--- src/rtl/tx_frame_streamer_if.sv ---
// Slot handshake, buffer-read port and transmit stream of tx_frame_streamer.
interface tx_frame_streamer_if #(
  parameter int data_width_p = 64
);
  localparam int bytes_lp = data_width_p / 8;

  logic                    slot_v_i;
  logic                    slot_ready_and_o;
  logic [15:0]             size_i;
  logic                    rd_v_o;
  logic [10:0]             rd_addr_o;
  logic [data_width_p-1:0] rd_data_i;
  logic                    tx_v_o;
  logic                    tx_ready_and_i;
  logic [data_width_p-1:0] tx_data_o;
  logic [bytes_lp-1:0]     tx_keep_o;
  logic                    tx_last_o;

  modport master (
    input  slot_v_i, size_i, rd_data_i, tx_ready_and_i,
    output slot_ready_and_o, rd_v_o, rd_addr_o, tx_v_o, tx_data_o, tx_keep_o, tx_last_o
  );

  modport slave (
    output slot_v_i, size_i, rd_data_i, tx_ready_and_i,
    input  slot_ready_and_o, rd_v_o, rd_addr_o, tx_v_o, tx_data_o, tx_keep_o, tx_last_o
  );
endinterface

--- src/rtl/tx_frame_streamer.sv ---
// Reads one TX slot word by word from buffer memory and streams it out as keep-masked
// beats through a 2-entry FIFO, then releases the slot.
module tx_frame_streamer #(
  parameter int data_width_p = 64
) (
  input  logic                clk_i,
  input  logic                reset_i,
  tx_frame_streamer_if.master bus
);
  localparam int bytes_lp      = data_width_p / 8;
  localparam int addr_width_lp = 11;
  localparam int off_width_lp  = $clog2(bytes_lp);
  localparam int len_width_lp  = addr_width_lp + 1;

  typedef enum logic [1:0] {
    ST_IDLE    = 2'd0,
    ST_STREAM  = 2'd1,
    ST_DRAIN   = 2'd2,
    ST_RELEASE = 2'd3
  } state_e;

  state_e                   state_r, state_n_s;
  logic [addr_width_lp-1:0] addr_r;
  logic [len_width_lp-1:0]  words_left_r;
  logic [bytes_lp-1:0]      last_keep_r;
  logic                     infl_r, infl_last_r;
  logic [1:0]               count_r;
  logic                     wr_ptr_r, rd_ptr_r;
  logic [data_width_p-1:0]  data_mem_r [2];
  logic [bytes_lp-1:0]      keep_mem_r [2];
  logic [1:0]               last_mem_r;

  logic [len_width_lp-1:0]  len_s, words_s;
  logic [off_width_lp-1:0]  rem_s;
  logic [bytes_lp-1:0]      last_keep_s;
  logic [2:0]               pending_s;
  logic                     head_v_s, head_last_s, pop_s, credit_s;
  logic                     latch_s, rd_v_s, release_s;

  // Clamp the slot length and derive its word count and final-beat keep mask.
  always_comb begin
    if (bus.size_i > 16'd2048) begin
      len_s = 12'd2048;
    end else begin
      len_s = bus.size_i[len_width_lp-1:0];
    end
    words_s = (len_s + 12'(bytes_lp - 1)) >> off_width_lp;
    rem_s   = len_s[off_width_lp-1:0];
    for (int b = 0; b < bytes_lp; b++) begin
      last_keep_s[b] = (rem_s == {off_width_lp{1'b0}}) || (b < int'(rem_s));
    end
  end

  // A read may be issued when it would not overfill the FIFO once this cycle's pop leaves.
  assign head_v_s    = (count_r != 2'd0);
  assign head_last_s = last_mem_r[rd_ptr_r];
  assign pop_s       = head_v_s & bus.tx_ready_and_i;
  assign pending_s   = {1'b0, count_r} + {2'b00, infl_r} - {2'b00, pop_s};
  assign credit_s    = (pending_s < 3'd2);

  // Next-state and control decode.
  always_comb begin
    state_n_s = state_r;
    latch_s   = 1'b0;
    rd_v_s    = 1'b0;
    release_s = 1'b0;
    case (state_r)
      ST_IDLE: begin
        if (bus.slot_v_i) begin
          latch_s   = 1'b1;
          state_n_s = (len_s != 12'd0) ? ST_STREAM : ST_RELEASE;
        end else begin
          state_n_s = ST_IDLE;
        end
      end
      ST_STREAM: begin
        if (credit_s) begin
          rd_v_s    = 1'b1;
          state_n_s = (words_left_r == 12'd1) ? ST_DRAIN : ST_STREAM;
        end else begin
          state_n_s = ST_STREAM;
        end
      end
      ST_DRAIN: begin
        if (pop_s && head_last_s) begin
          state_n_s = ST_RELEASE;
        end else begin
          state_n_s = ST_DRAIN;
        end
      end
      ST_RELEASE: begin
        release_s = 1'b1;
        state_n_s = ST_IDLE;
      end
      default: begin
        state_n_s = ST_IDLE;
      end
    endcase
  end

  // State, read sequencing, in-flight tracking and the output FIFO.
  always_ff @(posedge clk_i) begin
    if (reset_i) begin
      state_r      <= ST_IDLE;
      addr_r       <= 11'd0;
      words_left_r <= 12'd0;
      last_keep_r  <= {bytes_lp{1'b0}};
      infl_r       <= 1'b0;
      infl_last_r  <= 1'b0;
      count_r      <= 2'd0;
      wr_ptr_r     <= 1'b0;
      rd_ptr_r     <= 1'b0;
      last_mem_r   <= 2'b00;
      for (int i = 0; i < 2; i++) begin
        data_mem_r[i] <= {data_width_p{1'b0}};
        keep_mem_r[i] <= {bytes_lp{1'b0}};
      end
    end else begin
      state_r <= state_n_s;
      if (latch_s) begin
        addr_r       <= 11'd0;
        words_left_r <= words_s;
        last_keep_r  <= last_keep_s;
      end else if (rd_v_s) begin
        addr_r       <= addr_r + 11'(bytes_lp);
        words_left_r <= words_left_r - 12'd1;
      end
      infl_r      <= rd_v_s;
      infl_last_r <= rd_v_s && (words_left_r == 12'd1);
      if (infl_r) begin
        data_mem_r[wr_ptr_r] <= bus.rd_data_i;
        keep_mem_r[wr_ptr_r] <= infl_last_r ? last_keep_r : {bytes_lp{1'b1}};
        last_mem_r[wr_ptr_r] <= infl_last_r;
        wr_ptr_r             <= ~wr_ptr_r;
      end
      if (pop_s) begin
        rd_ptr_r <= ~rd_ptr_r;
      end
      count_r <= count_r + {1'b0, infl_r} - {1'b0, pop_s};
    end
  end

  assign bus.slot_ready_and_o = release_s;
  assign bus.rd_v_o           = rd_v_s;
  assign bus.rd_addr_o        = addr_r;
  assign bus.tx_v_o           = head_v_s;
  assign bus.tx_data_o        = data_mem_r[rd_ptr_r];
  assign bus.tx_keep_o        = keep_mem_r[rd_ptr_r];
  assign bus.tx_last_o        = head_last_s;
endmodule

--- src/flat_wrapper.sv ---
// flat-port wrapper written by rule: the top's interface ports become plain ports
module tx_frame_streamer_flat 
#(
  parameter int data_width_p = 64
)
  (clk_i, reset_i, bus_slot_v_i, bus_size_i, bus_rd_data_i, bus_tx_ready_and_i, bus_slot_ready_and_o, bus_rd_v_o, bus_rd_addr_o, bus_tx_v_o, bus_tx_data_o, bus_tx_keep_o, bus_tx_last_o);
  tx_frame_streamer_if #(.data_width_p(data_width_p)) bus_i ();
  input  logic clk_i;
  input  logic reset_i;
  input wire logic [$bits(bus_i.slot_v_i)-1:0] bus_slot_v_i;
  input wire logic [$bits(bus_i.size_i)-1:0] bus_size_i;
  input wire logic [$bits(bus_i.rd_data_i)-1:0] bus_rd_data_i;
  input wire logic [$bits(bus_i.tx_ready_and_i)-1:0] bus_tx_ready_and_i;
  output wire logic [$bits(bus_i.slot_ready_and_o)-1:0] bus_slot_ready_and_o;
  output wire logic [$bits(bus_i.rd_v_o)-1:0] bus_rd_v_o;
  output wire logic [$bits(bus_i.rd_addr_o)-1:0] bus_rd_addr_o;
  output wire logic [$bits(bus_i.tx_v_o)-1:0] bus_tx_v_o;
  output wire logic [$bits(bus_i.tx_data_o)-1:0] bus_tx_data_o;
  output wire logic [$bits(bus_i.tx_keep_o)-1:0] bus_tx_keep_o;
  output wire logic [$bits(bus_i.tx_last_o)-1:0] bus_tx_last_o;
  assign bus_i.slot_v_i = bus_slot_v_i;
  assign bus_i.size_i = bus_size_i;
  assign bus_i.rd_data_i = bus_rd_data_i;
  assign bus_i.tx_ready_and_i = bus_tx_ready_and_i;
  assign bus_slot_ready_and_o = bus_i.slot_ready_and_o;
  assign bus_rd_v_o = bus_i.rd_v_o;
  assign bus_rd_addr_o = bus_i.rd_addr_o;
  assign bus_tx_v_o = bus_i.tx_v_o;
  assign bus_tx_data_o = bus_i.tx_data_o;
  assign bus_tx_keep_o = bus_i.tx_keep_o;
  assign bus_tx_last_o = bus_i.tx_last_o;
  tx_frame_streamer #(.data_width_p(data_width_p)) u_core (.clk_i(clk_i), .reset_i(reset_i), .bus(bus_i));
endmodule
--- config.mk ---
export PLATFORM = ihp-sg13g2
export DESIGN_NAME = tx_frame_streamer_flat
export DESIGN_NICKNAME = d
export VERILOG_FILES = /design/src/rtl/tx_frame_streamer_if.sv /design/src/rtl/tx_frame_streamer.sv /design/src/flat_wrapper.sv
export SDC_FILE = /design/constraint.sdc
export NUM_CORES = 1
export LEC_CHECK = 0
export ABC_AREA = 1
export BUFFER_PORTS_ARGS = -buffer_cell sg13g2_buf_2
export CELL_PAD_IN_SITES_DETAIL_PLACEMENT = 2
export CELL_PAD_IN_SITES_GLOBAL_PLACEMENT = 2
export CORE_MARGIN = 24
export CORE_UTILIZATION = 36
export CTS_BUF_LIST = sg13g2_buf_4 sg13g2_buf_8 sg13g2_buf_16
export DETAILED_ROUTE_END_ITERATION = 6
export GPL_TIMING_DRIVEN = 0
export HOLD_SLACK_MARGIN = 0.06
export PLACE_DENSITY = 0.93
export SLEW_MARGIN = 15
export SYNTH_ARGS = -nofsm -noshare
export SYNTH_HDL_FRONTEND = slang
export SYNTH_SLANG_ARGS = --single-unit
--- constraint.sdc ---
create_clock -name clk_i -period 1.85 [get_ports clk_i]
set_input_delay 0.37 -clock clk_i [delete_from_list [all_inputs] [get_ports clk_i]]
set_output_delay 0.37 -clock clk_i [all_outputs]
set_load 0.02 [all_outputs]
==> results.toml, run 1 <==
[synth]
ys_types = 30
synthesis.area_um2 = 15870
synth_top_cell_by_area = "dfrbpq_1"
ys_ff_latch = 183
avgSynthCellArea_um2 = 14.85
yosys-top-cells-area = "dfrbpq_1 (56%), o21ai_1 (15%), nand2_1 (11%), inv_1 (6.6%), buf_1 (2.7%)"
synth_top_area_share_pct = 56.49
ys.flop_type = "dfrbpq_1"
yosysWarnings = 1
netlist_top_cells_count = "o21ai_1 (259), nand2_1 (240), inv_1 (191), dfrbpq_1 (183), buf_1 (59)"
synth.most_common_cell = "o21ai_1"
syn_inst = 1069
yosysSeqAreaShare_pct = 56.49

[place]
gp_congestion = 0.5273
pre_cts_slack_ns = -0.3105
place_area_um2 = 19120
place.port_buffers = 167
dp_cells = 1475
hpwlAfterDp_mm = 35.12

[drt]
wl_metal4_mm = 1.238
drt_iter0_markers = 498
drtPass1Iterations = 4
vias = 8523
route.detailed.drc = 0
wl_metal2_mm = 29.41
wl_mm = 49.53
ant_nets = 0
wl_metal3_mm = 18.88
drt-wirelength-per-cell_um = 31.79
viasPerCell = 5.470
top_layer = "Metal4"

[timing]
fin_crit_sh_pct = 98.26
setup_tns_ns = 0
finalWorstSetupSlack_ns = 0.03219
hold_viol = 0
relSlewSlack_pct = 87.02
worst_slew_pin_slew_ns = 0.3254
hold_ws_ns = 0.1697
fanout_violations = 1
max_freq_ghz = 0.5501
finClkSkew_ns = 0.008395
slew_viol_final = 0
rsz0062_at_grt = "yes"
setup_viol = 0
period_needed_ns = 1.818

[cells_and_area]
area.growth.synth_to_final_pct = 32.97
layout.nets = 1635
postLayoutCellArea_um2 = 21100
antenna_cells = 0
final_cells = 1558
layout-drive-gt1-share_pct = 17.07

[clock_tree]
htreeDepth = 5
clk_pin_slew_worst_paths_ns = 0.03
insertion_delay_ns = 0.38
tritoncts = "done"
cts_hold_buf = 0
clockRootBuffer = "buf_8"
cts_buffers = 49
cts.sinks = 183
cts_buffer_depth = 3

[global_routing]
grt-ovfl-total = 0
first_global_vias = 9236
antenna_found_initial = 0
grt_first_pass_wirelength_mm = 73.08
grt_max_degree = 17
grt_use_total_pct = 9.779

[power_and_ir_drop]
irDropWorstVdd_mv = 15.87
powerDensity_nw_per_um2 = 561.5
p_leak_nw = 1432

[worst_setup_path]
arrival_ns = 1.45
end_kind = "primary output"
critical_path_class = "flip-flop to primary output"
worstSetupStartpointType = "flip-flop"
critPathMaxFanout = 3
critical_path_required_ns = 1.48

[flow_run]
maxCapViolCount = 0

[floorplan]
die_w_um = 258.0
io-pin-count = 171
start_util_pct = 37.07
taps = 0
die_area_um2 = 66550
rows = 54
fp.coreArea_um2 = 42820
dieHeight_um = 258.0

[outcome]
status = "finished, violations left"
violations = "max-fanout violations"

[hold_path]
hold_path.class = "primary input to flip-flop"
==> cells by family (layout without fill, tap and decap cells) <==
family	after synthesis	count (layout)	synth area share [%]
compound gates	292	292	16.96
flops	183	183	56.49
xor+xnor	11	11	1.006
other cells	2	186	0.09146
buf+inv	253	558	9.466
simple gates	328	328	15.98
==> critical path, cell delays in order, from the launching register on <==
cell,delay (ns)
dfrbpq_2,0.20
inv_4,0.03
a21oi_2,0.11
xnor2_1,0.15
nand2_2,0.08
xnor2_1,0.11
buf_1,0.09
nand3_1,0.09
buf_4,0.12
inv_8,0.03
buf_8,0.07
==> sequential cells by signal (all words and copies together) (netlist names), named ones only <==
| name | flops |
|---|---|
| u_core.infl_r | 1 |
| u_core.infl_last_r | 1 |
| u_core.wr_ptr_r | 1 |
| u_core.bus.rd_addr_o | 8 |
| u_core.rd_ptr_r | 1 |
| u_core.keep_mem_r | 16 |
| u_core.state_r | 2 |
| u_core.words_left_r | 12 |
| u_core.data_mem_r | 128 |
| u_core.last_keep_r | 8 |
| u_core.count_r | 2 |
| u_core.last_mem_r | 2 |
==> layer usage <==
metal	GRT usage [%]	up-vias
Metal4	0.1440	0
Metal3	13.34	159
Metal5	0	-
Metal1	-	4303
Metal2	27.14	4061
==> layout by cell type (no fill, tap or decap) <==
master	n
nand2b_1	5
a21oi_1	20
nand3b_1	1
buf_1	118
o21ai_1	259
buf_8	42
a21oi_2	3
a221oi_1	1
dfrbpq_1	180
inv_4	1
nor2_2	3
nor3_1	11
nand3_1	13
xor2_1	3
nand4_1	3
buf_16	16
and2_1	2
inv_1	197
tiehi	183
dfrbpq_2	3
nor2b_1	4
nor2b_2	2
inv_8	2
nand2_2	8
nand2_1	237
a21o_1	3
tielo	3
nor2_1	32
nor4_1	3
a22oi_1	6
inv_2	2
buf_2	174
nor3_2	4
buf_4	6
xnor2_1	8
==> worst paths after layout <==
| kind | slack (ns) | endpoint | start | depth (start not counted) |
|---|---|---|---|---|
| worst min register to register | 0.30 | u_core.data_mem_r[1][28]$_SDFFCE_PN0P_ | u_core.data_mem_r[1][28]$_SDFFCE_PN0P_ | 2 |
| worst max-delay path | 0.03 | bus_rd_v_o | u_core.count_r[1]$_SDFF_PP0_ | 10 |
| worst max register to register | 0.09 | u_core.bus.rd_addr_o[7]$_SDFFE_PP0P_ | u_core.count_r[1]$_SDFF_PP0_ | 16 |
| worst min-delay path | 0.17 | u_core.data_mem_r[0][14]$_SDFFCE_PN0P_ | bus_rd_data_i[14] | 3 |
==> final cells by class <==
class	instances	area (um2)
Fill cell	2854	21710
Multi-Input combinational cell	631	5411
Timing Repair Buffer	248	2279
Sequential cell	183	8970
Clock inverter	9	48.99
Tie cell	186	1350
Clock buffer	49	1504
Inverter	193	1085
Buffer	59	455.4
==> report_power, final <==
part / switching (mW) / internal (mW)
combinational: 1.25 / 0.706
clock: 1.39 / 2.58
sequential: 0.110 / 5.81
==> per-stage QoR <==
step                utilization (%)  power, mW
global route                  49.29      12.28
global placement              43.72      7.378
floorplan                         -      6.795
detailed placement            44.66      7.550
finish                        49.29      11.85
CTS                           48.89      11.76
==> what timing repair did <==
action,in CTS,in global routing
endpoints found under the setup margin,71,44
pin swaps,7,10
resized for setup,31,27
setup buffers,18,13
(Power assumes the default switching activity.)
==> run 2, diff against run 1 <==
==> constraint.sdc (replaced) <==
create_clock -name clk_i -period 1.7 [get_ports clk_i]
set_input_delay 0.34 -clock clk_i [delete_from_list [all_inputs] [get_ports clk_i]]
set_output_delay 0.34 -clock clk_i [all_outputs]
set_load 0.02 [all_outputs]
==> run 2 against run 1 <==
  * The run ends with max-fanout violations, negative setup slack unresolved
  * Hold slack got worse by 0.033 ns
  * Flip-flop and latch count unchanged
  * Sequential power increased by 9.0%
  * Cell count up 0.71%
  * Routed wire length up 3.4%
  * Combinational power rose by 27%
  * Final area increased by 2.3%
  * Critical path type unchanged
  * Critical endpoint unchanged
  * Largest power group unchanged
==> results.toml, run 2 (synthesis results as in run 1) <==
[outcome]
status = "finished, violations left"
violations = "max-fanout violations, negative setup slack"

[place]
hpwlAfterDp_mm = 35.12
pre_cts_slack_ns = -0.4305
gp_congestion = 0.5273
place.port_buffers = 167

[drt]
drt_iter0_markers = 544
wl_metal4_mm = 1.360
top_layer = "Metal5"
drtPass1Iterations = 4
wl_mm = 51.23
wl_metal3_mm = 19.44
route.detailed.drc = 0
ant_nets = 0
wl_metal2_mm = 30.43
drt-wirelength-per-cell_um = 32.65
viasPerCell = 5.528
vias = 8674

[cells_and_area]
regMostFlops = "u_core.data_mem_r"
largest_register_ffs = 128
layout.nets = 1646
antenna_cells = 0
multi_input_area_um2 = 5441
post-route-util_pct = 50.44
ff_latch_area_um2 = 8970
area.growth.synth_to_final_pct = 36.09
final_common_cell = "o21ai_1"
layout_common_cells = "o21ai_1 (259), nand2_1 (237), inv_1 (197), buf_2 (185), tiehi (183)"
top_regs = "u_core.data_mem_r: 128 flops, u_core.keep_mem_r: 16 flops, u_core.words_left_r: 12 flops"
layout-drive-gt1-share_pct = 18.80
fillers = 2819

[timing]
slew_viol_final = 0
hold_ws_ns = 0.1366
finClkSkew_ns = 0.006903
setup_tns_ns = -0.4418
finalWorstSetupSlack_ns = -0.1289
fin_crit_sh_pct = 107.6
fanout_violations = 1
rsz0062_at_grt = "yes"
setup_viol = 9
hold_viol = 0
max_freq_ghz = 0.5468
relSlewSlack_pct = 87.34
worst_slew_pin_slew_ns = 0.3174
period_needed_ns = 1.829

[floorplan]
dieHeight_um = 258.0
start_util_pct = 37.07
io-pin-count = 171
die_w_um = 258.0
fp.coreArea_um2 = 42820
die_area_um2 = 66550
taps = 0
rows = 54

[power_and_ir_drop]
powerDensity_nw_per_um2 = 614.9
switching_power_mw = 3.092
internal-power_mw = 10.19
pwr-share-clk_pct = 32.7
power.total_mw = 13.28
irDropWorstVdd_mv = 20.11
p_leak_nw = 1418
p_comb_share_pct = 18.7
power_frac_seq_pct = 48.6
swShare_pct = 23.28

[clock_tree]
cts.sinks = 183
cts_buffers = 49
clk_pin_slew_worst_paths_ns = 0.03
insertion_delay_ns = 0.38
clockRootBuffer = "buf_8"
tritoncts = "done"
cts_buffer_depth = 3
htreeDepth = 5

[worst_setup_path]
reg2reg_from = "u_core.count_r[1]$_SDFF_PP0_"
worstPathCellList = "inv_2 > a21oi_2 > xnor2_1 > nand2_2 > xnor2_1 > buf_2 > nand3_1 > buf_4 > inv_8 > buf_8"
crit_end = "bus_rd_v_o"
slowest_stage = "dfrbpq_2"
worstSetupStartpointType = "flip-flop"
arrival_ns = 1.49
max_stage_delay_ns = 0.19
rr_endpoint = "u_core.bus.rd_addr_o[7]$_SDFFE_PP0P_"
r2r_cells = 16
end_kind = "primary output"
cpMostUsedCell = "xnor2_1"
critPathMaxFanout = 3
cp-startpoint = "u_core.count_r[1]$_SDFF_PP0_"
ff2ff_setup_slack_ns = -0.11
critical_path_required_ns = 1.36
critical_path_class = "flip-flop to primary output"

[hold_path]
hold_path.class = "primary input to flip-flop"

[global_routing]
grt_use_total_pct = 9.848
grt-ovfl-total = 0
antenna_found_initial = 0
grt_max_degree = 17
first_global_vias = 9313
grt_first_pass_wirelength_mm = 73.68

[flow_run]
maxCapViolCount = 0
-- run 2: changes by cell type in the layout (fill, tap and decap cells not counted), sizes merged --
cell,previous run,this run
buf,356,367
-- run 2: critical path: cells and delay by family, from the launching register on --
family          cells  cell delay [ns]
buf+inv             5             0.37
flops               1             0.19
simple gates        2             0.17
compound gates      1             0.12
xor+xnor            2             0.28
-- run 2: worst min-delay path by stage --
stage / end / cells after the start / start / slack, ns
2_1_floorplan: u_core.data_mem_r[1][0]$_SDFFCE_PN0P_ / 2 / u_core.data_mem_r[1][0]$_SDFFCE_PN0P_ / 0.28
3_3_place_gp: u_core.data_mem_r[1][23]$_SDFFCE_PN0P_ / 2 / u_core.data_mem_r[1][23]$_SDFFCE_PN0P_ / 0.29
3_5_place_dp: u_core.data_mem_r[1][11]$_SDFFCE_PN0P_ / 2 / u_core.data_mem_r[1][11]$_SDFFCE_PN0P_ / 0.29
4_1_cts: u_core.data_mem_r[0][14]$_SDFFCE_PN0P_ / 3 / bus_rd_data_i[14] / 0.11
5_1_grt: u_core.data_mem_r[0][32]$_SDFFCE_PN0P_ / 3 / bus_rd_data_i[32] / 0.11
6_report: u_core.data_mem_r[0][19]$_SDFFCE_PN0P_ / 3 / bus_rd_data_i[19] / 0.14
-- run 2: layout make-up --
class                           instances  area share, %
Buffer                                 59          2.881
Clock buffer                           49          6.964
Clock inverter                          9         0.2268
Inverter                              193          5.024
Multi-Input combinational cell        631          25.19
Sequential cell                       183          41.53
Tie cell                              186          6.250
Timing Repair Buffer                  259          11.93
-- run 2: power by group through the flow --
stage	logic, mW	registers (mW)	clock network (mW)
5_1_grt	2.71	6.47	4.57
3_5_place_dp	1.74	6.48	0
4_1_cts	2.10	6.44	4.35
2_1_floorplan	0.948	6.45	0
6_report	2.48	6.45	4.35
3_3_place_gp	1.57	6.46	0
-- run 2: through the flow --
step                      instance area (um2)  std cells
after global placement                  18720       1420
after global routing                    21600       1569
final                                   21600       1569
after floorplan                         17210       1253
after detailed placement                19120       1475
after CTS                               21070       1554
-- run 2: repair_timing --
action,in CTS,in global routing
resized for setup,53,58
hold buffers,0,0
setup buffers,23,21
endpoints found under the setup margin,87,62
pin swaps,12,25
-- run 2: per-layer routing --
layer	vias to the layer above	global-route usage, %
Metal5	-	0
Metal3	147	13.45
Metal2	4201	27.27
Metal1	4324	-
Metal4	2	0.1899
